$ cat config.mk
export PLATFORM = ihp-sg13g2
export DESIGN_NAME = mdr_arith_core
export DESIGN_NICKNAME = d
export VERILOG_FILES = /design/src/rtl/mdr_arith_core.sv
export SDC_FILE = /design/constraint.sdc
export NUM_CORES = 1
export LEC_CHECK = 0
export ABC_AREA = 0
export ABC_CLOCK_PERIOD_IN_PS = 5200
export BUFFER_PORTS_ARGS = -buffer_cell sg13g2_buf_2
export CAP_MARGIN = 30
export CORE_UTILIZATION = 50
export DETAILED_ROUTE_END_ITERATION = 12
export GPL_ROUTABILITY_DRIVEN = 0
export PLACE_DENSITY = 0.7
export SETUP_SLACK_MARGIN = 0.15
export SLEW_MARGIN = 15
export SYNTH_ARGS = -nofsm -noshare
export SYNTH_HDL_FRONTEND = slang
export SYNTH_SLANG_ARGS = --single-unit
$ cat constraint.sdc
create_clock -name clk -period 5.2 [get_ports clk]
set_input_delay 0.26 -clock clk [delete_from_list [all_inputs] [get_ports clk]]
set_output_delay 0.26 -clock clk [all_outputs]
set_load 0.05 [all_outputs]
$ cat src/rtl/mdr_arith_core.sv
// MDR arithmetic back end: iterative unsigned multiply, divide and optional square root.
// Build option: MDR_SQRT_EN enables the square-root datapath for op_sel=10.
module mdr_arith_core #(
  parameter int WIDTH = 16
) (
  input  logic               clk,
  input  logic               reset,
  input  logic [WIDTH-1:0]   data_in,
  input  logic               load_op1,
  input  logic               load_op2,
  input  logic               start,
  input  logic [1:0]         op_sel,
  output logic [2*WIDTH-1:0] result,
  output logic [WIDTH-1:0]   remainder,
  output logic               ready,
  output logic               busy,
  output logic               error
);

  localparam int HW = WIDTH / 2;
  localparam int CW = $clog2(WIDTH);
  localparam logic [1:0] OP_MUL  = 2'b00;
  localparam logic [1:0] OP_DIV  = 2'b01;
  localparam logic [1:0] OP_SQRT = 2'b10;

  typedef enum logic [1:0] {IDLE, RUN, DONE} state_t;

  state_t             state_q, state_d;
  logic               start_q;
  logic [WIDTH-1:0]   op1, op2;
  logic [1:0]         wop;
  logic [WIDTH-1:0]   opnd;
  logic [2*WIDTH-1:0] acc;
  logic [CW-1:0]      cnt, last;

  logic trig, sqrt_ok, div_zero, bad;

`ifdef MDR_SQRT_EN
  assign sqrt_ok = 1'b1;
`else
  assign sqrt_ok = 1'b0;
`endif

  assign trig     = start & ~start_q;
  assign div_zero = (op_sel == OP_DIV) && (op2 == '0);
  assign bad      = div_zero || (op_sel == 2'b11) ||
                    ((op_sel == OP_SQRT) && !sqrt_ok);

  // Shift-add multiplier: product high half in acc[2W-1:W], multiplier shifts out of acc[0]
  logic [WIDTH:0]     mul_sum;
  logic [2*WIDTH-1:0] mul_nx;
  assign mul_sum = {1'b0, acc[2*WIDTH-1:WIDTH]} +
                   (acc[0] ? {1'b0, opnd} : '0);
  assign mul_nx  = {mul_sum, acc[WIDTH-1:1]};

  // Restoring divider: partial remainder high, dividend/quotient low
  logic [WIDTH:0]     div_sh;
  logic [WIDTH-1:0]   div_diff, div_rem;
  logic               div_ge;
  logic [2*WIDTH-1:0] div_nx;
  assign div_sh   = {acc[2*WIDTH-1:WIDTH], acc[WIDTH-1]};
  assign div_ge   = div_sh >= {1'b0, opnd};
  assign div_diff = div_sh[WIDTH-1:0] - opnd;
  assign div_rem  = div_ge ? div_diff : div_sh[WIDTH-1:0];
  assign div_nx   = {div_rem, acc[WIDTH-2:0], div_ge};

`ifdef MDR_SQRT_EN
  logic [WIDTH-1:0] sq_rad;
  logic [HW-1:0]    sq_root, sq_root_nx;
  logic [HW:0]      sq_rem, sq_diff, sq_rem_nx;
  logic [HW+1:0]    sq_sh, sq_trial;
  logic             sq_ge;
  assign sq_sh      = {sq_rem[HW-1:0], sq_rad[WIDTH-1:WIDTH-2]};
  assign sq_trial   = {sq_root, 2'b01};
  assign sq_ge      = sq_sh >= sq_trial;
  assign sq_diff    = sq_sh[HW:0] - sq_trial[HW:0];
  assign sq_rem_nx  = sq_ge ? sq_diff : sq_sh[HW:0];
  assign sq_root_nx = {sq_root[HW-2:0], sq_ge};
`endif

  always_comb begin
    state_d = state_q;
    unique case (state_q)
      IDLE:    if (trig) state_d = bad ? DONE : RUN;
      RUN:     if (cnt == last) state_d = DONE;
      DONE:    state_d = IDLE;
      default: state_d = IDLE;
    endcase
  end

  assign busy  = (state_q == RUN);
  assign ready = (state_q == DONE);

  always_ff @(posedge clk or negedge reset) begin
    if (!reset) begin
      state_q   <= IDLE;
      start_q   <= 1'b0;
      op1       <= '0;
      op2       <= '0;
      wop       <= '0;
      opnd      <= '0;
      acc       <= '0;
      cnt       <= '0;
      last      <= '0;
      result    <= '0;
      remainder <= '0;
      error     <= 1'b0;
`ifdef MDR_SQRT_EN
      sq_rad    <= '0;
      sq_root   <= '0;
      sq_rem    <= '0;
`endif
    end else begin
      state_q <= state_d;
      start_q <= start;
      if (load_op1) op1 <= data_in;
      if (load_op2) op2 <= data_in;
      case (state_q)
        IDLE: if (trig) begin
          cnt  <= '0;
          wop  <= op_sel;
          opnd <= op2;
          acc  <= {{WIDTH{1'b0}}, op1};
          last <= (op_sel == OP_SQRT) ? CW'(HW - 1) : CW'(WIDTH - 1);
`ifdef MDR_SQRT_EN
          sq_rad  <= op1;
          sq_root <= '0;
          sq_rem  <= '0;
`endif
          if (bad) begin
            error     <= 1'b1;
            result    <= div_zero ? {{WIDTH{1'b0}}, {WIDTH{1'b1}}} : '0;
            remainder <= div_zero ? op1 : '0;
          end
        end
        RUN: begin
          cnt <= cnt + 1'b1;
          acc <= (wop == OP_DIV) ? div_nx : mul_nx;
`ifdef MDR_SQRT_EN
          sq_rad  <= sq_rad << 2;
          sq_root <= sq_root_nx;
          sq_rem  <= sq_rem_nx;
`endif
          if (cnt == last) begin
            error <= 1'b0;
            unique case (1'b1)
              (wop == OP_DIV): begin
                result    <= {{WIDTH{1'b0}}, div_nx[WIDTH-1:0]};
                remainder <= div_rem;
              end
`ifdef MDR_SQRT_EN
              (wop == OP_SQRT): begin
                result    <= {{(2*WIDTH-HW){1'b0}}, sq_root_nx};
                remainder <= {{(WIDTH-HW-1){1'b0}}, sq_rem_nx};
              end
`endif
              default: begin
                result    <= mul_nx;
                remainder <= '0;
              end
            endcase
          end
        end
        default: ;
      endcase
    end
  end

endmodule

==> reports/results.txt, run 1 <==
Static Leak -> 823.2 nW
Synth Instances -> 968
Area Overhead vs Synth -> 15.06%
Die Y -> 206.5 µm
Setup WS post-layout -> 2561 ps
outcome -> complete, but fails checks
Via density -> 6.507
post-route insts no fill -> 1108
Clock Sinks -> 140
hold_sp -> data_in[4]
# H-tree levels -> 5
first-pass GRT wire length -> 48850 µm
Port Buffers -> 73
clk buf depth -> 3
crit path from -> acc[18]
routed wire length -> 31250 µm
number of tapcells -> 0
Seq/Total Area, Yosys -> 46.65%
final setup vio count -> 0
failing checks -> fanout limit
hold buffers post-CTS -> 1
cts bufs inserted -> 49
setup_tns -> 0 ps
average routed wire per standard cell -> 28.20 µm
vias in the first global route -> 7281
crit path capture type -> register
Core ar. -> 0.02842 mm²
RSZ-0062 raised after global routing -> false
max-fanout violation count -> 1
max frequency -> 378.9 MHz
cell area power density -> 330.6 mW/mm²
Routed Antenna Nets -> 0
Fin. Hold Viols -> 0
clock latency on the worst-skew pair -> 380 ps
ant diodes -> 0
kind of critical path -> reg2reg
HPWL Detailed -> 23830 µm
crit-path max FO -> 8
pre-CTS WS -> 2671 ps
Metal2 Routed Length -> 15710 µm
Synthesized Nets -> 991
Most used DFF post-synth -> dfrbpq_1
Setup Buffers After CTS -> 0
WP data required -> 5430 ps
Overflow after GRT -> 0
DRC -> 0
critical path launch point type -> register
grt peak-use layer -> Metal2
Yosys reg bits -> 140
nets@finish -> 1121
via count -> 7210
post-synthesis cell type count -> 34
period utilization -> 50.75%
largest net degree at the start of global routing -> 17
gr usage total -> 10.01%
Mean Syn Cell Area -> 15.19 µm²
most common cell in the synthesized netlist -> nand2_1
Synth area leaders -> dfrbpq_1 47%, nand2_1 7.9%, o21ai_1 6.1%
Worst Hold Class -> in2reg
Syn Std Cell Area -> 0.01470 mm²
grt Metal4 use -> 0.2923%
Peak VDD IR -> 5.410 mV
Initial Util -> 51.73%
Root Buffer -> buf_8
1st-iter DRT viols -> 488
Arr. time, crit path -> 2870 ps
antenna violations before repair -> 0
die span in x -> 206.5 µm
WL Metal4 -> 1322 µm
# resized after CTS -> 0
DRT Pass-1 Iters -> 6
DIE AREA -> 0.04263 mm²
Final min period -> 2639 ps
Worst-path clk slew -> 30 ps
Routed Metal3 length -> 14200 µm
Synthesis Warnings -> 1
Metal2 Usage GRT -> 24.60%
Metal3 GRT Util -> 16.02%
I/O pins -> 74
Row Count -> 44
Placed Cells -> 1046
Worst-Margin Slew -> 559.1 ps
fin. max-slew vios -> 0
max cap viols -> 0
relative slew slack -> 77.70%
r2r startpoint -> acc[18]
area share of the largest cell type after synthesis -> 46.65%
TritonCTS clock tree -> built
share of cells above drive strength 1 -> 11.46%
Post-Route Skew -> 12.65 ps
most frequent cells after synthesis -> 161 x nand2_1, 140 x dfrbpq_1, 99 x o21ai_1
area leader, netlist -> dfrbpq_1
[where the power goes]
group	internal (W)	switching [W]	total [W]
registers	0.00198	0.000222	0.00220
clock network	0.000918	0.000400	0.00132
logic	0.000725	0.00135	0.00207
[final timing paths]
path,endpoint,slack (ps),depth (start not counted)
worst max-delay path,remainder[12],2560,11
worst min-delay path,op1[4],80,2
worst max register to register,remainder[12],2560,11
worst min register to register,result[19],280,2
max in group asynchronous,remainder[5],3740,6
min in group asynchronous,result[28],120,1
[cells in the final DEF, fill, tap and decap left out, types with 4 or more instances in the layout]
cell / instances
inv_1: 56
buf_8: 33
and2_1: 7
nand2b_1: 26
nand2_1: 161
nor3_1: 21
or3_1: 6
nor4_1: 7
dfrbpq_1: 140
xor2_1: 6
buf_2: 73
buf_16: 16
a21o_1: 14
or4_1: 5
buf_1: 89
o21ai_1: 99
xnor2_1: 45
or2_1: 4
nor2b_1: 13
mux2_1: 41
nor2_1: 59
nand3_1: 27
a21oi_1: 85
and3_1: 7
a221oi_1: 10
nand4_1: 19
a22oi_1: 28
[cells by family after synthesis]
logic type | synth area share (%)
compound gates | 15.72
flops | 46.65
xor+xnor | 5.036
buf+inv | 6.331
mux | 5.060
simple gates | 21.20
[flip-flops by register name, summed over array words and instances (netlist names)]
signal and cells:
result 32, acc 32, op1 16, opnd 16, remainder 16, last 2
wop 2, cnt 4, state_q 2, op2 16, error 1, start_q 1
[stage by stage]
stage                     utilization, %  power (W)  hold WS (ps)  instance area (µm²)
after floorplan                        -   0.003728         262.6                14700
after global placement             53.94   0.004235         270.6                15330
after detailed placement           53.94   0.004261         275.0                15330
after CTS                          59.52   0.005594         56.87                16920
after global routing               59.52   0.005904         41.59                16920
final                              59.52   0.005592         82.76                16920
[worst max-delay path: stages, from the launching register on]
cell,delay (ps)
dfrbpq_1,220
buf_1,180
a221oi_1,120
a22oi_1,190
o21ai_1,170
o21ai_1,180
a22oi_1,250
o21ai_1,310
nand3_1,370
a21oi_1,200
mux2_1,210
a22oi_1,80
[layer usage]
layer | up-vias | share of wire (%)
Metal4 | 4 | 4.2
Metal5 | - | 0.038
Metal3 | 189 | 45
Metal2 | 3331 | 50
Metal1 | 3686 | -
[cell type report]
class                      instances  area (µm²)
sequential                       140        6858
clock buffer                      49        1504
fill                            1521       11510
timing repair buffer             163        1325
inverter                          45       250.4
clock inverter                    12       65.32
multi-input combinational        699        6913
No activity file was read; power rests on OpenSTA's default activity.
==> run 2, diff against run 1 <==
Settings changed: ABC_AREA 0 to 1, ABC_CLOCK_PERIOD_IN_PS 5200 to 2350, PLACE_DENSITY 0.7 to 0.74.
Clock period 5.2 ns to 2.35 ns, I/O delays scaled along.
==> reports/results.txt, run 2 <==
outcome -> complete, but fails checks
failing checks -> fanout limit
max cap viols -> 0 (unchanged)
most frequent cells in the layout -> 148 x inv_1, 134 x dfrbpq_1, 122 x nand2_1, 98 x buf_1, 79 x buf_2
Port Buffers -> 73 (unchanged)
Mean Syn Cell Area -> 14.78 µm² (-2.7%)
Via density -> 6.063 (-6.8%)
top flop regs -> acc x32, result x32
routed wire length -> 28680 µm (-8.2%)
critical path launch point type -> register
Worst-Margin Slew -> 387.4 ps (-171.7 ps)
reg2reg end -> remainder[13]
Die Y -> 198.7 µm (-3.7%)
nets@finish -> 1143 (+2.0%)
final setup vio count -> 0 (unchanged)
area of the multi-input gates -> 0.005325 mm² (-23%)
die span in x -> 198.7 µm (-3.7%)
hold_sp -> start
# H-tree levels -> 5 (unchanged)
RSZ-0062 raised after global routing -> true
most frequent cells after synthesis -> 140 x dfrbpq_1, 138 x nand2_1, 136 x inv_1
crit-path max FO -> 7 (-1)
Routed Antenna Nets -> 0 (unchanged)
Placed Cells -> 1019 (-2.6%)
Syn Std Cell Area -> 0.01340 mm² (-8.8%)
clk buf depth -> 3 (unchanged)
register area -> 0.006869 mm² (+0.16%)
Finished Core Util -> 63.88% (+4.4 points)
most frequent cell on the critical path -> nand2_2
DRT Pass-1 Iters -> 4 (-2)
Synth area leaders -> dfrbpq_1 51%, nand2_1 7.5%, a22oi_1 5.7%
Final min period -> 2279 ps (-360.3 ps)
I/O pins -> 74 (unchanged)
number of tapcells -> 0 (unchanged)
TritonCTS clock tree -> built
flop-to-flop setup slack -> 70 ps (-2490 ps)
Root Buffer -> buf_8
Peak VDD IR -> 24.82 mV (+360%)
Static Leak -> 704.2 nW (-14%)
ant diodes -> 0 (unchanged)
R2R cell count -> 23 (+12)
largest net degree at the start of global routing -> 17 (unchanged)
period utilization -> 96.96% (+46 points)
Post-Route Skew -> 4.729 ps (-7.923 ps)
Arr. time, crit path -> 2510 ps (-360 ps)
post-route insts no fill -> 1130 (+2.0%)
Core ar. -> 0.02591 mm² (-8.8%)
pre-CTS WS -> 32.11 ps (-2639 ps)
average routed wire per standard cell -> 25.38 µm (-10%)
Filler Cell Count -> 1324 (-13%)
Simple-Gate Fraction of Synth Area -> 21.84% (+0.63 points)
HPWL Detailed -> 21100 µm (-11%)
area leader, netlist -> dfrbpq_1
via count -> 6851 (-5.0%)
relative slew slack -> 84.55% (+6.8 points)
Fin. Hold Viols -> 0 (unchanged)
Synth Instances -> 907 (-6.3%)
DIE AREA -> 0.03950 mm² (-7.4%)
Seq/Total Area, Yosys -> 51.17% (+4.5 points)
fin. max-slew vios -> 0 (unchanged)
Area Overhead vs Synth -> 23.47%
main combinational cell family by area after synthesis -> simple AND/OR/NAND/NOR gates
cells along the critical path -> inv_8 -> nor2_2 -> o21ai_1 -> nand2_2 -> nand2_2 -> nand2_2 -> nand3_1 -> nand3_1 -> nand2_2 -> nand3_1 -> nand2_2 -> nand3_1 -> nand2_2 -> nand3_1 -> nand2_2 -> nand3_1 -> nand2_2 -> nand3_1 -> nand2_2 -> inv_8 -> nand2_1 -> nand3_1 -> a22oi_1
Overflow after GRT -> 0 (unchanged)
Setup WS post-layout -> 71.38 ps (-2490 ps)
Row Count -> 42 (-4.5%)
Cell Area, Placed -> 0.01420 mm² (-7.4%)
area share of the largest cell type after synthesis -> 51.17% (+4.5 points)
gr usage total -> 9.555% (-0.45 points)
DRC -> 0 (unchanged)
Worst Hold End -> start_q
Worst-path clk slew -> 30 ps (about the same)
vias in the first global route -> 6586 (-9.5%)
Clock Sinks -> 140 (unchanged)
Final Instance Area -> 0.01655 mm² (-2.2%)
Initial Util -> 51.74% (about the same)
share of cells above drive strength 1 -> 17.08% (+5.6 points)
first-pass GRT wire length -> 43260 µm (-11%)
kind of critical path -> reg2reg
max frequency -> 438.9 MHz (+16%)
clock latency on the worst-skew pair -> 370 ps (about the same)
Synthesis Warnings -> 1 (unchanged)
Slowest Stage Delay on Critical Path -> 210 ps (-160 ps)
1st-iter DRT viols -> 378 (-23%)
antenna violations before repair -> 0 (unchanged)
post-synthesis cell type count -> 31 (-8.8%)
WP data required -> 2580 ps (-2850 ps)
XOR/XNOR share of the synthesized area -> 2.166% (-2.9 points)
cell area power density -> 775.5 mW/mm² (+130%)
cts bufs inserted -> 49 (unchanged)
most common cell in the synthesized netlist -> dfrbpq_1
mux cell area share after synthesis -> 0% (-5.1 points)
compound-cell area share of the yosys netlist -> 15.20% (-0.52 points)
Slowest-stage cell, CP -> dfrbpq_2
r2r startpoint -> opnd[0]
commonest non-fill, non-tap cell in the layout -> inv_1
Yosys reg bits -> 140 (unchanged)
Worst Hold Class -> in2reg
Cells on Worst Hold Path -> 2 (unchanged)
Synthesized Nets -> 930 (-6.2%)
max-fanout violation count -> 1 (unchanged)
crit path capture type -> register
Most used DFF post-synth -> dfrbpq_1
[run 2: worst max path at each step]
stage	startpoint	end	cells past startpoint
2_1_floorplan	opnd[0]	remainder[12]	25
3_3_place_gp	opnd[0]	remainder[0]	24
3_5_place_dp	opnd[0]	remainder[0]	24
4_1_cts	acc[15]	remainder[4]	23
5_1_grt	opnd[0]	remainder[0]	24
6_report	opnd[0]	remainder[13]	23
[run 2: report_power, final]
part | internal, W | switching (W) | total, W
registers | 0.00453 | 0.000462 | 0.00499
clock network | 0.00203 | 0.000873 | 0.00290
logic | 0.00182 | 0.00312 | 0.00494
total | 0.00838 | 0.00445 | 0.0128
[run 2: cell families (layout without fill, tap and decap cells)]
group | count (synthesis) | after routing
AO/OA/AOI/OAI | 209 | 209
XOR/XNOR | 20 | 20
buffers and inverters | 184 | 407
flip-flops | 140 | 140
AND/OR/NAND/NOR | 354 | 354
[run 2: metal layers]
layer	track usage (%)	routed length (µm)	up-vias
Metal2	23.60	14630	3109
Metal1	-	-	3529
Metal5	0	5	-
Metal3	15.36	12820	211
Metal4	0.1010	1222	2
[run 2: final cells by class]
cell class	count	share of cell area, %
clock inverters	12	0.3946
multi-input cells	583	32.17
clock buffers	49	9.088
repair buffers	206	11.97
flip-flops and latches	140	41.50
inverters	140	4.867
[run 2: worst max-delay path: cells and delay by family (launching register included)]
| family | cells | cell delay [ps] |
|---|---|---|
| AOI/OAI and AO/OA | 2 | 250 |
| DFF | 1 | 210 |
| and+or+nand+nor | 19 | 1560 |
| buffers and inverters | 2 | 90 |
[run 2: metrics by stage]
step,TNS [ps],power (W),hold slack [ps]
floorplan,0,0.008204,149.7
global placement,0,0.009185,215.9
detailed placement,0,0.009287,216.4
CTS,0,0.01233,200.4
global route,-2591,0.01346,194.8
finish,0,0.01283,218.6
[run 2: repair_timing]
action                                 4_1_cts  5_1_grt
setup buffers                               10       16
endpoints found under the hold margin       38        0
hold buffers                                24        0
gates resized for setup                      7       29
pin swaps                                    5       22
setup endpoints to repair                   34       38
==> run 3, diff against run 2 <==
Settings changed: ABC_CLOCK_PERIOD_IN_PS 2350 to 2000, CORE_UTILIZATION 50 to 54, PLACE_DENSITY 0.74 to 0.79, TNS_END_PERCENT from default to 30.
Clock period 2.35 ns to 2 ns, I/O delays scaled along.
==> reports/results.txt, run 3 (synthesis gave the netlist of run 2 again) <==
outcome -> complete, but fails checks
failing checks -> fanout limit, setup timing
gr usage total -> 11.85% (+2.3 points)
Peak VDD IR -> 31.38 mV (+26%)
Arr. time, crit path -> 2810 ps (+300 ps)
largest net degree at the start of global routing -> 17 (unchanged)
most frequent cells in the layout -> 208 x buf_1, 147 x inv_1, 137 x dfrbpq_1, 125 x nand2_1, 104 x buf_2
Overflow after GRT -> 0 (unchanged)
Fin. Hold Viols -> 0 (unchanged)
kind of critical path -> reg2reg
Clk pwr share -> 20.5% (-2.1 points)
WL Metal4 -> 3839 µm (+210%)
most frequent cell on the critical path -> buf_1
DIE AREA -> 0.03708 mm² (-6.1%)
share of cells above drive strength 1 -> 17.45% (+0.37 points)
delay-heaviest family, CP -> simple AND/OR/NAND/NOR gates
number of tapcells -> 0 (unchanged)
TritonCTS clock tree -> built
register area -> 0.006864 mm² (about the same)
commonest non-fill, non-tap cell in the layout -> buf_1
die span in x -> 192.6 µm (-3.1%)
cell area power density -> 944.9 mW/mm² (+22%)
1st-iter DRT viols -> 611 (+62%)
first-pass GRT wire length -> 50060 µm (+16%)
max frequency -> 386.4 MHz (-12%)
nets@finish -> 1285 (+12%)
sw power -> 0.005978 W (+34%)
Initial Util -> 55.11% (+3.4 points)
routed wire length -> 34150 µm (+19%)
post-route insts no fill -> 1272 (+13%)
vias in the first global route -> 7493 (+14%)
Setup WS post-layout -> -588.2 ps (-659.6 ps)
Port Buffers -> 73 (unchanged)
Static Leak -> 570.5 nW (-19%)
period utilization -> 129.4% (+32 points)
Area Overhead vs Synth -> 32.59%
RSZ-0062 raised after global routing -> true
Metal2 Routed Length -> 16590 µm (+13%)
switch share -> 35.59% (+0.90 points)
DRT Pass-1 Iters -> 7 (+3)
clock latency on the worst-skew pair -> 380 ps (about the same)
P_int -> 0.01082 W (+29%)
Cell Area, Placed -> 0.01478 mm² (+4.1%)
average routed wire per standard cell -> 26.84 µm (+5.8%)
Worst Hold Class -> in2reg
Routed Antenna Nets -> 0 (unchanged)
Final min period -> 2588 ps (+309.6 ps)
# H-tree levels -> 5 (unchanged)
Worst-Margin Slew -> 403.9 ps (+16.48 ps)
antenna violations before repair -> 0 (unchanged)
via count -> 7972 (+16%)
area of the multi-input gates -> 0.005320 mm² (-0.10%)
Comb pwr share -> 44.5% (+6.0 points)
final setup vio count -> 39 (+39)
Clock Sinks -> 140 (unchanged)
Placed Cells -> 1085 (+6.5%)
Die Y -> 192.6 µm (-3.1%)
Row Count -> 41 (-2.4%)
WP data required -> 2220 ps (-360 ps)
Routed Metal3 length -> 13690 µm (+6.7%)
critical path launch point type -> register
max cap viols -> 0 (unchanged)
HPWL Detailed -> 21550 µm (+2.1%)
relative slew slack -> 83.89% (-0.66 points)
crit-path max FO -> 2 (-5)
crit path capture type -> register
max-fanout violation count -> 1 (unchanged)
critical path buffer and inverter count -> 10 (+8)
Core ar. -> 0.02433 mm² (-6.1%)
Filler Cell Count -> 1004 (-24%)
I/O pins -> 74 (unchanged)
Root Buffer -> buf_8
ant diodes -> 0 (unchanged)
clk buf depth -> 3 (unchanged)
fin. max-slew vios -> 0 (unchanged)
register share of total power -> 35.0% (-3.9 points)
Slowest-stage cell, CP -> dfrbpq_2
Worst-path clk slew -> 30 ps (about the same)
top flop regs -> acc x32, result x32
Slowest Stage Delay on Critical Path -> 210 ps (about the same)
cts bufs inserted -> 49 (unchanged)
post-layout power -> 0.01680 W (+31%)
Post-Route Skew -> 17.59 ps (+12.86 ps)
Final Instance Area -> 0.01777 mm² (+7.4%)
DRC -> 0 (unchanged)
Via density -> 6.267 (+3.4%)
run 3: cell type report:
type / instances / share of cell area, %
flip-flops and latches: 140 / 38.62
clock inverters: 12 / 0.3675
multi-input cells: 583 / 29.93
repair buffers: 348 / 18.08
inverters: 140 / 4.543
clock buffers: 49 / 8.463
run 3: worst paths after layout:
check                           slack [ps]       start       endpoint  cells after the start
worst min register to register         290  result[17]     result[17]                      2
worst min-delay path                   200       start        start_q                      2
max in group asynchronous              950       reset     result[15]                      5
worst max register to register        -590     opnd[0]  remainder[11]                     27
min in group asynchronous              320       reset         wop[1]                      2
worst max-delay path                  -590     opnd[0]  remainder[11]                     27
run 3: worst reg2reg max path: stages, from the launching register on:
cell and delay, ps:
dfrbpq_2 210, inv_8 30, nor2_2 40, o21ai_1 170
nand2_2 90, nand2_2 40, nand2_2 60, nand3_1 70
nand3_1 120, nand2_2 60, nand3_1 130, nand2_2 70
nand3_1 160, nand2_2 70, buf_1 70, buf_1 70
buf_1 70, buf_1 60, buf_1 60, buf_1 70
buf_1 70, buf_1 70, buf_1 70, a21oi_1 70
nand2b_1 90, nand2_1 60, nand3_1 130, a22oi_1 160
run 3: through the flow:
stage / hold WS (ps) / util [%] / worst slack [ps] / setup TNS, ps
4_1_cts: 194.5 / 71.82 / -139.2 / -3717
5_1_grt: 191.8 / 73.07 / -749.5 / -24850
6_report: 204.0 / 73.07 / -588.2 / -17750
2_1_floorplan: 132.2 / - / 29.27 / 0
3_5_place_dp: 199.8 / 60.75 / -171.2 / -4549
3_3_place_gp: 199.1 / 60.75 / -75.42 / -1808
run 3: power by group through the flow:
stage / Clock [W] / Combinational (W) / Sequential [W]
2_1_floorplan: 0 / 0.00316 / 0.00649
3_3_place_gp: 0 / 0.00537 / 0.00583
3_5_place_dp: 0 / 0.00547 / 0.00585
4_1_cts: 0.00343 / 0.00642 / 0.00584
5_1_grt: 0.00359 / 0.00805 / 0.00596
6_report: 0.00345 / 0.00747 / 0.00588
run 3: what timing repair did:
action,4_1_cts,5_1_grt
hold endpoints to repair,37,0
hold buffers,23,0
gates resized for setup,11,44
pin swaps,6,28
setup buffers,90,13
endpoints found under the setup margin,40,62
run 3: layer usage:
layer	vias up	global-route usage, %	part of all wire (%)
Metal1	3828	-	-
Metal5	-	0	0.085
Metal4	7	1.157	11
Metal2	3607	30.39	49
Metal3	530	17.36	40
